### config.mk
export PLATFORM = ihp-sg13g2
export DESIGN_NAME = chroma_key_pipe
export DESIGN_NICKNAME = d
export VERILOG_FILES = /design/src/rtl/chroma_key_pipe.sv
export SDC_FILE = /design/constraint.sdc
export NUM_CORES = 1
export LEC_CHECK = 0
export ABC_AREA = 0
export BUFFER_PORTS_ARGS = -buffer_cell sg13g2_buf_4
export CELL_PAD_IN_SITES_DETAIL_PLACEMENT = 0
export CELL_PAD_IN_SITES_GLOBAL_PLACEMENT = 2
export CORE_UTILIZATION = 42
export DETAILED_ROUTE_END_ITERATION = 8
export GPL_TIMING_DRIVEN = 1
export MAX_ROUTING_LAYER = Metal4
export PLACE_DENSITY_LB_ADDON = 0.3
export SLEW_MARGIN = 20
export SYNTH_ARGS = -nofsm -noshare
export SYNTH_HDL_FRONTEND = slang
export SYNTH_SLANG_ARGS = --single-unit
### constraint.sdc
create_clock -name clk -period 2.4 [get_ports clk]
set_input_delay 0 -clock clk [delete_from_list [all_inputs] [get_ports clk]]
set_output_delay 0 -clock clk [all_outputs]
set_load 0.01 [all_outputs]
### src/rtl/chroma_key_pipe.sv
// chroma_key_pipe: two-stage chroma keyer with hysteresis, frame-synchronous config and keyed-pixel counter
module chroma_key_pipe #(
  parameter int CW    = 8,
  parameter int HYST  = 4,
  parameter int CNT_W = 21
) (
  input  logic              clk,
  input  logic              rst,
  input  logic              en,
  input  logic              in_valid,
  input  logic              in_sof,
  input  logic              in_sol,
  input  logic [3*CW-1:0]   in_pixel,
  input  logic [3*CW-1:0]   pass_in,
  input  logic [3*CW-1:0]   cfg_lo,
  input  logic [3*CW-1:0]   cfg_hi,
  input  logic [3*CW-1:0]   cfg_fill,
  input  logic              cfg_load,
  output logic              out_valid,
  output logic              out_sof,
  output logic              out_sol,
  output logic [3*CW-1:0]   out_pixel,
  output logic [3*CW-1:0]   pass_out,
  output logic              out_keyed,
  output logic [CNT_W-1:0]  key_count,
  output logic              count_valid
);
  localparam int PW = 3*CW;
  localparam logic [CW-1:0] MAXV = '1;
  localparam logic [CW-1:0] HV = CW'(HYST);
  logic [PW-1:0] sh_lo, sh_hi, sh_fill, ac_lo, ac_hi, ac_fill, lo, hi, fill;
  logic [CW-1:0] c, l, h, lw, hw;
  logic mn, mw;
  logic v1, sof1, sol1, mn1, mw1, pk, key;
  logic [PW-1:0] pix1, pass1, fill1;
  logic [CNT_W-1:0] cnt;
  // a valid sof switches to the shadow config combinationally so its own pixel already uses it
  always_comb begin
    lo = (in_valid && in_sof) ? sh_lo : ac_lo;
    hi = (in_valid && in_sof) ? sh_hi : ac_hi;
    fill = (in_valid && in_sof) ? sh_fill : ac_fill;
    c = '0;
    l = '0;
    h = '0;
    lw = '0;
    hw = '0;
    mn = 1'b1;
    mw = 1'b1;
    for (int i = 0; i < 3; i++) begin
      c = in_pixel[i*CW +: CW];
      l = lo[i*CW +: CW];
      h = hi[i*CW +: CW];
      lw = (l < HV) ? '0 : l - HV;
      hw = (h > MAXV - HV) ? MAXV : h + HV;
      mn = mn & (c >= l) & (c <= h);
      mw = mw & (c >= lw) & (c <= hw);
    end
  end
  always_ff @(posedge clk) begin
    if (rst) begin
      {sh_lo, sh_hi, sh_fill, ac_lo, ac_hi, ac_fill} <= '0;
      {v1, sof1, sol1, mn1, mw1} <= '0;
      {pix1, pass1, fill1} <= '0;
    end else begin
      v1 <= in_valid;
      sof1 <= in_valid & in_sof;
      sol1 <= in_valid & in_sol;
      pix1 <= in_pixel;
      pass1 <= pass_in;
      mn1 <= mn;
      mw1 <= mw;
      fill1 <= fill;
      ac_lo <= lo;
      ac_hi <= hi;
      ac_fill <= fill;
      if (cfg_load) begin
        sh_lo <= cfg_lo;
        sh_hi <= cfg_hi;
        sh_fill <= cfg_fill;
      end
    end
  end
  assign key = en & v1 & (mn1 | (~sol1 & pk & mw1));
  always_ff @(posedge clk) begin
    if (rst) begin
      {out_valid, out_sof, out_sol, out_keyed, count_valid, pk} <= '0;
      {out_pixel, pass_out} <= '0;
      key_count <= '0;
      cnt <= '0;
    end else begin
      out_valid <= v1;
      out_sof <= sof1;
      out_sol <= sol1;
      out_pixel <= key ? fill1 : pix1;
      pass_out <= pass1;
      out_keyed <= key;
      count_valid <= v1 & sof1;
      if (v1) pk <= key;
      if (v1 && sof1) begin
        key_count <= cnt;
        cnt <= CNT_W'(key);
      end else if (key && cnt != '1) cnt <= cnt + 1'b1;
    end
  end
endmodule
Yosys cells after proc, flatten, opt, wreduce, memory -nomap -nowiden
Index checks and enable logic that the tools add are counted.

storage, ports and cells
  flip-flop bits (word level) = 293
  output and inout port bits = 74
  input port bits = 127

operators by class
  bitwise logic cells = 19
  reductions and logical operators = 5
  $add $sub $neg = 7
  mux-type cells = 11
  order comparisons = 18
  equal/unequal tests = 1

operators by type and width
  kind                     count
  $mux W24                 3
  $ge A8 B8 Y1             6
  $le A8 B8 Y1             6
  $mux W8                  6
  $add A8 B3 Y8 const B    3
  $gt A8 B8 Y1 const B     3
  $lt A8 B3 Y1 const B     3
  $sub A8 B3 Y8 const B    3
  $add A21 B1 Y21 const B  1
  $ne A21 B21 Y1 const B   1
  $and A1 B1 Y1            17
  $logic_and A1 B1 Y1      3
  $mux W1                  2
  $reduce_bool A2 Y1       1
  $reduce_or A2 Y1         1
  $not A1 Y1               1
  $or A1 B1 Y1             1

Depth between registers and ports, before layout
Gate-level depths: netlist (run 1).

  depth in word-level cells = 10
  mapped depth = 13
  mapped depth without buffers = 9

Least setup slack after synthesis (run 1)
Ideal clock, no wire load.

  path type = in2reg
  start = input in_sof
  end = register mw1
  arrival = 1311 ps
  path slack = 953 ps
  cell stages on the path = 11
  path through = buf_8 and2_1 buf_4 mux2_1 o21ai_1 nand4_1 and3_1 or4_1 o21ai_1 nand4_1 nor4_2

on the way
  word-level cells in the longest chain between the ends = 10
  elaborated cells between the ends (all ways) = 32

RTL lines
  what                                                 line    RTL
  start, declared                                      11      input logic in_sof,
  $logic_and A1 B1 Y1 (*)                              39, 40
  $mux W24 (on tied branches)                          39, 40
  $sub A8 B3 Y8 (tied with other cells)                53      lw = (l < HV) ? '0 : l - HV;
  $mux W8 (on tied branches)                           53, 54
  $ge A8 B8 Y1 / $le A8 B8 Y1 (equally long branches)  56      mw = mw & (c >= lw) & (c <= hw);
  $and A1 B1 Y1 (4 in a row)                           56
  $and A1 B1 Y1 (*)                                    56
  end signal, assigned                                 71      mw1 <= mw;
  end, declared                                        34      logic v1, sof1, sol1, mn1, mw1, pk, key;

Every way passes the cells marked *; elsewhere a longest branch is shown, timed or not.
A chain may end at the register's enable or synchronous reset.

Final worst setup path (run 1)
  start = input in_valid
  end = register mw1

on the way
  word-level cells in the longest chain between the ends = 10
  elaborated cells between the ends (all ways) = 32

RTL lines
  what                                                 line    RTL
  start, declared                                      10      input logic in_valid,
  $logic_and A1 B1 Y1 (*)                              39, 40
  $mux W24 (on tied branches)                          39, 40
  $sub A8 B3 Y8 (tied with other cells)                53
  $mux W8 (on tied branches)                           53, 54
  $ge A8 B8 Y1 / $le A8 B8 Y1 (equally long branches)  56
  $and A1 B1 Y1 (4 in a row)                           56
  $and A1 B1 Y1 (*)                                    56

Marked as above.

==> results.json, run 1 <==
{
  "maxSlewViolCount": 0,
  "first_pass_iters": 5,
  "finalInstanceArea_um2": 34400,
  "p_clk_frac": 0.351,
  "h-tree-depth": 3,
  "post_drt_wl_per_cell_um": 24.7,
  "ios": 201,
  "slew_headroom": 0.831,
  "synth-compound-area-share": 0.122,
  "skew_ns": 0.0163,
  "reg2reg_slack_ns": 0.70,
  "tap_cells": 0,
  "wirelength_mm": 53.9,
  "setup.worst_path.class": "in2reg",
  "grt_pass1_wl_mm": 83.9,
  "clock_tree.root_cell": "buf_8",
  "synth-xor-area-share": 0.0160,
  "initial_core_util": 0.428,
  "design.die.area_um2": 79000,
  "syn_area_um2": 25400,
  "die_w_um": 281,
  "dpl_worst_slack_ns": 0.317,
  "synth_comb_area_leader": "simple AND/OR/NAND/NOR gates",
  "synth_warnings": 1,
  "p_sw_mw": 1.89,
  "n_antenna_cell": 0,
  "grt_max_degree": 9,
  "power_density_nw_per_um2": 343,
  "synth-simple-area-share": 0.225,
  "nNetsFinal": 2308,
  "ys_types": 32,
  "status": "completed",
  "min_period_over_period": 0.921,
  "hpwlAfterDp_mm": 41.9,
  "die_y_um": 281,
  "area_growth_pct": 35.4,
  "gp_congestion": 0.672,
  "synth.area.mux_share": 0.0236,
  "portBuffers": 200,
  "final_antenna_net_count": 0,
  "setup_viol": 0,
  "yosysSeqAreaShare": 0.565,
  "p_leak_nw": 1810,
  "finalHoldViolCount": 0,
  "rsz0062_at_grt": "false",
  "grt_use_total": 0.122,
  "fillers": 3113,
  "vias_per_cell": 5.33,
  "hold_ws_ns": 0.0220,
  "peakVddDrop_v": 0.00917,
  "clkSlewWorstSetupHoldPaths_ns": 0.03,
  "drv_fanout": 0,
  "drv_cap": 0,
  "num_rows": 64,
  "synth_seq_cells": 293,
  "cts_tree": "built",
  "final_util": 0.579,
  "p_sw_frac": 0.160,
  "syn-instance-count": 1512,
  "finalSetupTns_ns": 0,
  "end_kind": "flip-flop",
  "antenna_found_initial": 0,
  "first_global_vias": 12300,
  "insertion_delay_ns": 0.31,
  "placed_cells": 2014,
  "placed_area_um2": 30400,
  "cts_resized": 0,
  "total_power_mw": 11.8,
  "clockBufferDepth": 3,
  "pwr-share-seq": 0.579,
  "drc_errors": 0,
  "arrival_ns": 2.38,
  "layout-drive-gt1-share": 0.121,
  "avgSynthCellArea_um2": 16.8,
  "fp.coreArea_um2": 59500,
  "crit_required_ns": 2.57,
  "drt_iter0_drc": 554,
  "final_cells": 2183,
  "p_comb_frac": 0.070,
  "cts_sinks": 293,
  "grt_overflow_total": 0,
  "path_max_fanout": 8,
  "cts_buffers": 46,
  "period_needed_ns": 2.21,
  "crit_path_start_kind": "input port",
  "clock.fmax_mhz": 452,
  "tightest_slew_ns": 0.423,
  "hold_path_class": "in2reg",
  "p_int_mw": 9.93,
  "vias": 11600,
  "setup_slack_ns": 0.189
}
==> placed cells by master (no fill, tap or decap), types with 45 or more instances in the layout <==
cell type        n
a22oi_1         45
tiehi          293
dlygate4sd3_1  119
nor2_1         124
nor2b_1         77
o21ai_1         54
nand2b_1        88
a21oi_1        185
inv_1           52
nand2_1        233
buf_1          114
buf_4          202
dfrbpq_1       293
==> per-layer routing <==
| metal | wire length (um) | share of wire | track usage |
|---|---|---|---|
| Metal2 | 28200 | 0.52 | 0.213 |
| Metal3 | 24800 | 0.46 | 0.147 |
| Metal4 | 847 | 0.016 | 0.000216 |
| Metal5 | 0 | 0 | - |
==> worst max-delay path, cell delays in order <==
cell and delay [ns]:
dlygate4sd3_1 0.36, buf_4 0.11, buf_1 0.12, nand2_1 0.32, buf_4 0.18, a21oi_1 0.27
nand4_1 0.20, mux2_1 0.17, nor2_1 0.03, or4_1 0.21, o21ai_1 0.13, nand4_1 0.15
nor4_2 0.14
==> layout make-up <==
type,instances,area (um^2),area share
timing repair buffer,440,5780,0.168
sequential,293,14400,0.417
inverter,52,283,0.00822
multi-input combinational,1055,9840,0.286
clock buffer,50,2050,0.0596
tie,293,2130,0.0618
==> flip-flops by register name, summed over array words and instances (netlist names), 21 cells and up <==
register	count
ac_hi	24
ac_lo	24
cnt	21
fill1	24
key_count	21
out_pixel	24
pass1	24
pass_out	24
pix1	24
sh_fill	24
sh_hi	24
sh_lo	24
==> what timing repair did <==
action                    4_1_cts  5_1_grt
hold endpoints to repair      124        0
hold buffers                  119        0
setup buffers                   0        0
==> power groups by stage <==
stage,combinational [mW],sequential (mW),clock [mW]
after floorplan,0.408,6.89,0
after global placement,0.684,6.90,0
after detailed placement,0.689,6.90,0
after CTS,0.819,6.85,4.21
after global routing,0.910,6.86,4.38
final,0.823,6.85,4.15
==> final timing paths <==
kind | from | cells past startpoint | endpoint
setup / recovery | in_valid | 13 | mw1
hold / removal | in_pixel[3] | 3 | pix1[3]
setup reg to reg | sh_lo[4] | 9 | mw1
hold reg to reg | pass1[6] | 1 | pass_out[6]
==> logic make-up after synthesis <==
logic type      after synthesis
compound gates              317
flops                       293
simple gates                677
mux                          33
buf+inv                     163
xor+xnor                     28
other cells                   1
==> cells in the mapped netlist <==
cell type	count	area [um^2]
dfrbpq_1	293	14400
nand2_1	233	1690
a21oi_1	185	1680
nor2_1	124	900
buf_1	92	668
nand2b_1	88	798
nor2b_1	77	699
o21ai_1	54	490
inv_1	52	283
a22oi_1	45	488
nand3_1	36	327
mux2_1	33	599
and3_1	26	330
and2_1	23	209
nor3_1	18	163
nand4_1	17	185
xor2_1	16	232
a21o_1	13	165
a221oi_1	13	189
xnor2_1	12	174
or2_1	10	90.7
buf_4	8	116
a21oi_2	7	102
buf_2	7	63.5
nor4_1	7	76.2
or3_1	7	88.9
buf_8	4	94.3
nand3b_1	4	50.8
and4_1	3	43.5
or4_1	3	43.5
nor4_2	1	21.8
tiehi	1	7.26
Note: power is estimated with default switching activity, not from simulation.
==> run 2: changes to the inputs <==
--- a/config.mk
+++ b/config.mk
@@ -9,7 +9,7 @@
 export BUFFER_PORTS_ARGS = -buffer_cell sg13g2_buf_4
 export CELL_PAD_IN_SITES_DETAIL_PLACEMENT = 0
 export CELL_PAD_IN_SITES_GLOBAL_PLACEMENT = 2
-export CORE_UTILIZATION = 42
+export CORE_UTILIZATION = 39
 export DETAILED_ROUTE_END_ITERATION = 8
 export GPL_TIMING_DRIVEN = 1
 export MAX_ROUTING_LAYER = Metal4
==> constraint.sdc (replaced) <==
create_clock -name clk -period 2.04 [get_ports clk]
set_input_delay 0 -clock clk [delete_from_list [all_inputs] [get_ports clk]]
set_output_delay 0 -clock clk [all_outputs]
set_load 0.01 [all_outputs]
==> results.json, run 2 (synthesized netlist as in run 1, its figures left out) <==
{
  "status": "completed",
  "placed_cells": 2014,
  "crit_family": "simple AND/OR/NAND/NOR gates",
  "timing.rr.start": "sh_hi[3]",
  "rsz0062_at_grt": "false",
  "p_clk_frac": 0.351,
  "p_int_mw": 11.7,
  "seqCellArea_um2": 14400,
  "finalSetupTns_ns": 0,
  "final_cell_mix": "dfrbpq_1 (293), tiehi (293), nand2_1 (233)",
  "min-delay-start": "in_pixel[10]",
  "final_util": 0.533,
  "arrival_ns": 1.90,
  "design.die.area_um2": 84300,
  "initial_core_util": 0.394,
  "crit_required_ns": 2.22,
  "peakVddDrop_v": 0.00513,
  "vias_per_cell": 5.27,
  "p_comb_frac": 0.069,
  "wirelength_mm": 53.8,
  "grt_overflow_total": 0,
  "h-tree-depth": 3,
  "grt_pass1_wl_mm": 83.6,
  "p_sw_mw": 2.22,
  "dpl_worst_slack_ns": 0.157,
  "end_kind": "flip-flop",
  "setup_slack_ns": 0.321,
  "hpwlAfterDp_mm": 42.0,
  "slew_headroom": 0.831,
  "die_w_um": 290,
  "p_leak_nw": 2120,
  "power_density_nw_per_um2": 404,
  "drt_iter0_drc": 484,
  "dr_wl_metal4_um": 701,
  "fp.coreArea_um2": 64600,
  "tap_cells": 0,
  "critPathBufInv": 0,
  "layout-drive-gt1-share": 0.123,
  "final_antenna_net_count": 0,
  "drv_fanout": 0,
  "path_max_fanout": 4,
  "hold_path_class": "in2reg",
  "p_sw_frac": 0.160,
  "first_pass_iters": 5,
  "top_layer_used": "Metal4",
  "wl_metal2_mm": 28.0,
  "crit_path_max_incr_delay_ns": 0.23,
  "drc_errors": 0,
  "first_global_vias": 12500,
  "fillers": 3533,
  "die_y_um": 290,
  "cts_tree": "built",
  "insertion_delay_ns": 0.32,
  "clockBufferDepth": 3,
  "nNetsFinal": 2309,
  "pwr-share-seq": 0.579,
  "cts_buffers": 46,
  "setup_viol": 0,
  "area_growth_pct": 35.5,
  "setup.worst_path.class": "reg2reg",
  "num_rows": 67,
  "n_antenna_cell": 0,
  "grt_max_degree": 9,
  "skew_ns": 0.0153,
  "clock.fmax_mhz": 582,
  "cp_slowest_cell": "nand4_1",
  "vias": 11500,
  "multi_input_area_um2": 9840,
  "crit_path_start_kind": "flip-flop",
  "clkSlewWorstSetupHoldPaths_ns": 0.03,
  "wl_metal3_mm": 25.0,
  "portBuffers": 200,
  "antenna_found_initial": 0,
  "ios": 201,
  "period_needed_ns": 1.72,
  "finalHoldViolCount": 0,
  "crit_start": "sh_hi[3]",
  "final_cells": 2184,
  "min_period_over_period": 0.843,
  "reg2reg_slack_ns": 0.32,
  "tightest_slew_ns": 0.424,
  "maxSlewViolCount": 0,
  "clock_tree.root_cell": "buf_8",
  "cts_sinks": 293,
  "post_drt_wl_per_cell_um": 24.6,
  "drv_cap": 0,
  "placed_area_um2": 30400,
  "finalInstanceArea_um2": 34400,
  "gp_congestion": 0.621,
  "grt_use_total": 0.115,
  "worstPathCellList": "nand4_1 -> o21ai_1 -> nand3b_1 -> o21ai_1 -> and2_1 -> nor4_1 -> a221oi_1 -> nand4_1 -> nor4_2"
}
==> run 2: cell types whose count changed in the layout (fill, tap and decap cells not counted), sizes merged <==
| cell | previous run | this run |
|---|---|---|
| dlygate4sd3 | 119 | 120 |
==> run 2: power groups by stage <==
| stage | combinational (mW) | sequential (mW) | clock [mW] |
|---|---|---|---|
| 6_report | 0.965 | 8.06 | 4.89 |
| 5_1_grt | 1.07 | 8.07 | 5.20 |
| 4_1_cts | 0.962 | 8.06 | 4.98 |
| 3_5_place_dp | 0.806 | 8.12 | 0 |
| 3_3_place_gp | 0.800 | 8.12 | 0 |
| 2_1_floorplan | 0.480 | 8.10 | 0 |
==> run 2: through the flow <==
| stage | total power [mW] | hold slack, ns |
|---|---|---|
| after detailed placement | 8.93 | 0.154 |
| final | 13.9 | 0.0233 |
| after global routing | 14.3 | 0.00261 |
| after floorplan | 8.58 | 0.0865 |
| after CTS | 14.0 | 0.00568 |
| after global placement | 8.92 | 0.153 |
==> run 2: worst min-delay path: cells and delay by family <==
kind / cells / cell delay [ns]
simple gates: 1 / 0.06
buf+inv: 2 / 0.22
==> run 2: path summary, 6_finish.rpt <==
kind / end / depth (start not counted)
hold reg to reg: pass_out[23] / 1
hold / removal: pix1[10] / 3
setup / recovery: mw1 / 9
setup reg to reg: mw1 / 9
==> run 2: final cells by class <==
class,instances,area share
flip-flops and latches,293,0.417
repair buffers,441,0.168
multi-input cells,1055,0.286
clock buffers,50,0.0595
tie cells,293,0.0617
inverters,52,0.00822
==> run 2: timing repair <==
item / 4_1_cts / 5_1_grt
hold endpoints to repair: 126 / 0
hold buffers: 120 / 0
gates resized for setup: 0 / 0
setup buffers: 0 / 0
==> run 2: routing by layer <==
metal	up-vias	track usage
Metal5	-	-
Metal2	5018	0.198
Metal4	0	0
Metal3	149	0.140
Metal1	6337	-
==> run 3: changes to the inputs <==
--- a/config.mk
+++ b/config.mk
@@ -9,7 +9,7 @@
 export BUFFER_PORTS_ARGS = -buffer_cell sg13g2_buf_4
 export CELL_PAD_IN_SITES_DETAIL_PLACEMENT = 0
 export CELL_PAD_IN_SITES_GLOBAL_PLACEMENT = 2
-export CORE_UTILIZATION = 39
+export CORE_UTILIZATION = 35
 export DETAILED_ROUTE_END_ITERATION = 8
 export GPL_TIMING_DRIVEN = 1
 export MAX_ROUTING_LAYER = Metal4
==> constraint.sdc (replaced) <==
create_clock -name clk -period 1.5 [get_ports clk]
set_input_delay 0 -clock clk [delete_from_list [all_inputs] [get_ports clk]]
set_output_delay 0 -clock clk [all_outputs]
set_load 0.01 [all_outputs]
==> results.json, run 3 (synthesized netlist as in run 1, its figures left out) <==
{
  "hold_path_class": "in2reg",
  "crit_path_max_incr_delay_ns": 0.22,
  "grt_use_total": 0.110,
  "design.die.area_um2": 92700,
  "setup_slack_ns": -0.0197,
  "die_y_um": 305,
  "setup.worst_path.class": "reg2reg",
  "crit_path_start_kind": "flip-flop",
  "num_rows": 70,
  "n_antenna_cell": 0,
  "hpwlAfterDp_mm": 44.5,
  "seqCellArea_um2": 14400,
  "tap_cells": 0,
  "drt_iter0_drc": 616,
  "path_max_fanout": 4,
  "min_period_over_period": 1.01,
  "clock.fmax_mhz": 658,
  "wirelength_mm": 56.9,
  "p_leak_nw": 2420,
  "finalInstanceArea_um2": 36100,
  "grt_overflow_total": 0,
  "clkSlewWorstSetupHoldPaths_ns": 0.03,
  "end_kind": "flip-flop",
  "final_util": 0.507,
  "clock_tree.root_cell": "buf_8",
  "post_drt_wl_per_cell_um": 23.9,
  "first_pass_iters": 5,
  "grt_pass1_wl_mm": 87.5,
  "setup_viol": 1,
  "nNetsFinal": 2503,
  "vias_per_cell": 5.12,
  "fillers": 4097,
  "arrival_ns": 1.70,
  "status": "finished, violations left",
  "rsz0062_at_grt": "true",
  "crit_required_ns": 1.68,
  "insertion_delay_ns": 0.32,
  "h-tree-depth": 3,
  "layout_commonest_cell": "tiehi",
  "cts_sinks": 293,
  "finalHoldViolCount": 0,
  "peakVddDrop_v": 0.0504,
  "multi_input_area_um2": 9870,
  "power_density_nw_per_um2": 529,
  "grt_max_degree": 9,
  "area_growth_pct": 41.8,
  "drc_errors": 0,
  "clockBufferDepth": 3,
  "portBuffers": 200,
  "tightest_slew_ns": 0.415,
  "finalSetupTns_ns": -0.0197,
  "cp_slowest_cell": "or4_1",
  "vias": 12200,
  "worstPathCellList": "or2_1 -> mux2_2 -> xnor2_1 -> a22oi_1 -> or4_1 -> o21ai_1 -> nand4_1 -> nor4_2",
  "initial_core_util": 0.357,
  "drv_fanout": 0,
  "final_cell_mix": "tiehi (293), dfrbpq_1 (289), buf_1 (275)",
  "cts_tree": "built",
  "final_cells": 2378,
  "slew_headroom": 0.834,
  "maxSlewViolCount": 0,
  "placed_area_um2": 32000,
  "first_global_vias": 13000,
  "ios": 201,
  "gp_congestion": 0.660,
  "skew_ns": 0.0166,
  "period_needed_ns": 1.52,
  "cts_buffers": 46,
  "final_antenna_net_count": 0,
  "antenna_found_initial": 0,
  "drv_cap": 0,
  "placed_cells": 2202,
  "violations": "setup timing",
  "fp.coreArea_um2": 71100,
  "layout-drive-gt1-share": 0.130,
  "die_w_um": 305
}
[run 3: worst paths after layout]
| check | slack, ns | end | from | cells past startpoint |
|---|---|---|---|---|
| setup / recovery | -0.02 | mw1 | ac_lo[11] | 8 |
| hold / removal | 0.01 | sh_lo[2] | cfg_load | 3 |
| setup reg to reg | -0.02 | mw1 | ac_lo[11] | 8 |
| hold reg to reg | 0.25 | pass_out[12] | pass1[12] | 1 |
[run 3: layout make-up]
type                            count  share of cell area
Clock buffer                       50              0.0569
Timing Repair Buffer              635               0.204
Inverter                           52             0.00785
Tie cell                          293              0.0590
Multi-Input combinational cell   1055               0.274
Sequential cell                   293               0.398
[run 3: what timing repair did]
action / 4_1_cts / 5_1_grt
hold buffers: 117 / 0
setup endpoints to repair: 2 / 6
pin swaps: 13 / 15
setup buffers: 2 / 7
endpoints found under the hold margin: 119 / 0
resized for setup: 2 / 7
[run 3: worst max-delay path, delay by kind of cell (launching register included)]
family / cells / cell delay, ns
flops: 1 / 0.20
mux: 1 / 0.15
xor+xnor: 1 / 0.16
simple gates: 4 / 0.60
compound gates: 2 / 0.26
[run 3: stage by stage]
stage               setup slack (ns)  power (mW)  hold WS (ns)
floorplan                     0.0534        11.7        0.0865
global placement              -0.139        12.2         0.154
detailed placement            -0.322        12.3         0.155
CTS                         -0.00465        19.2       0.00216
global route                  -0.109        19.7        0.0134
finish                       -0.0197        19.1        0.0117
[run 3: routing by layer]
| metal | track usage | vias up | routed length (um) |
|---|---|---|---|
| Metal5 | - | - | 0 |
| Metal4 | 0 | 0 | 771 |
| Metal3 | 0.134 | 126 | 26400 |
| Metal2 | 0.189 | 5318 | 29700 |
| Metal1 | - | 6732 | - |
[run 3: power breakdown]
group / switching (mW) / internal, mW
clock network: 2.35 / 4.35
registers: 0.0769 / 10.9
logic: 0.684 / 0.747
total: 3.11 / 16.0
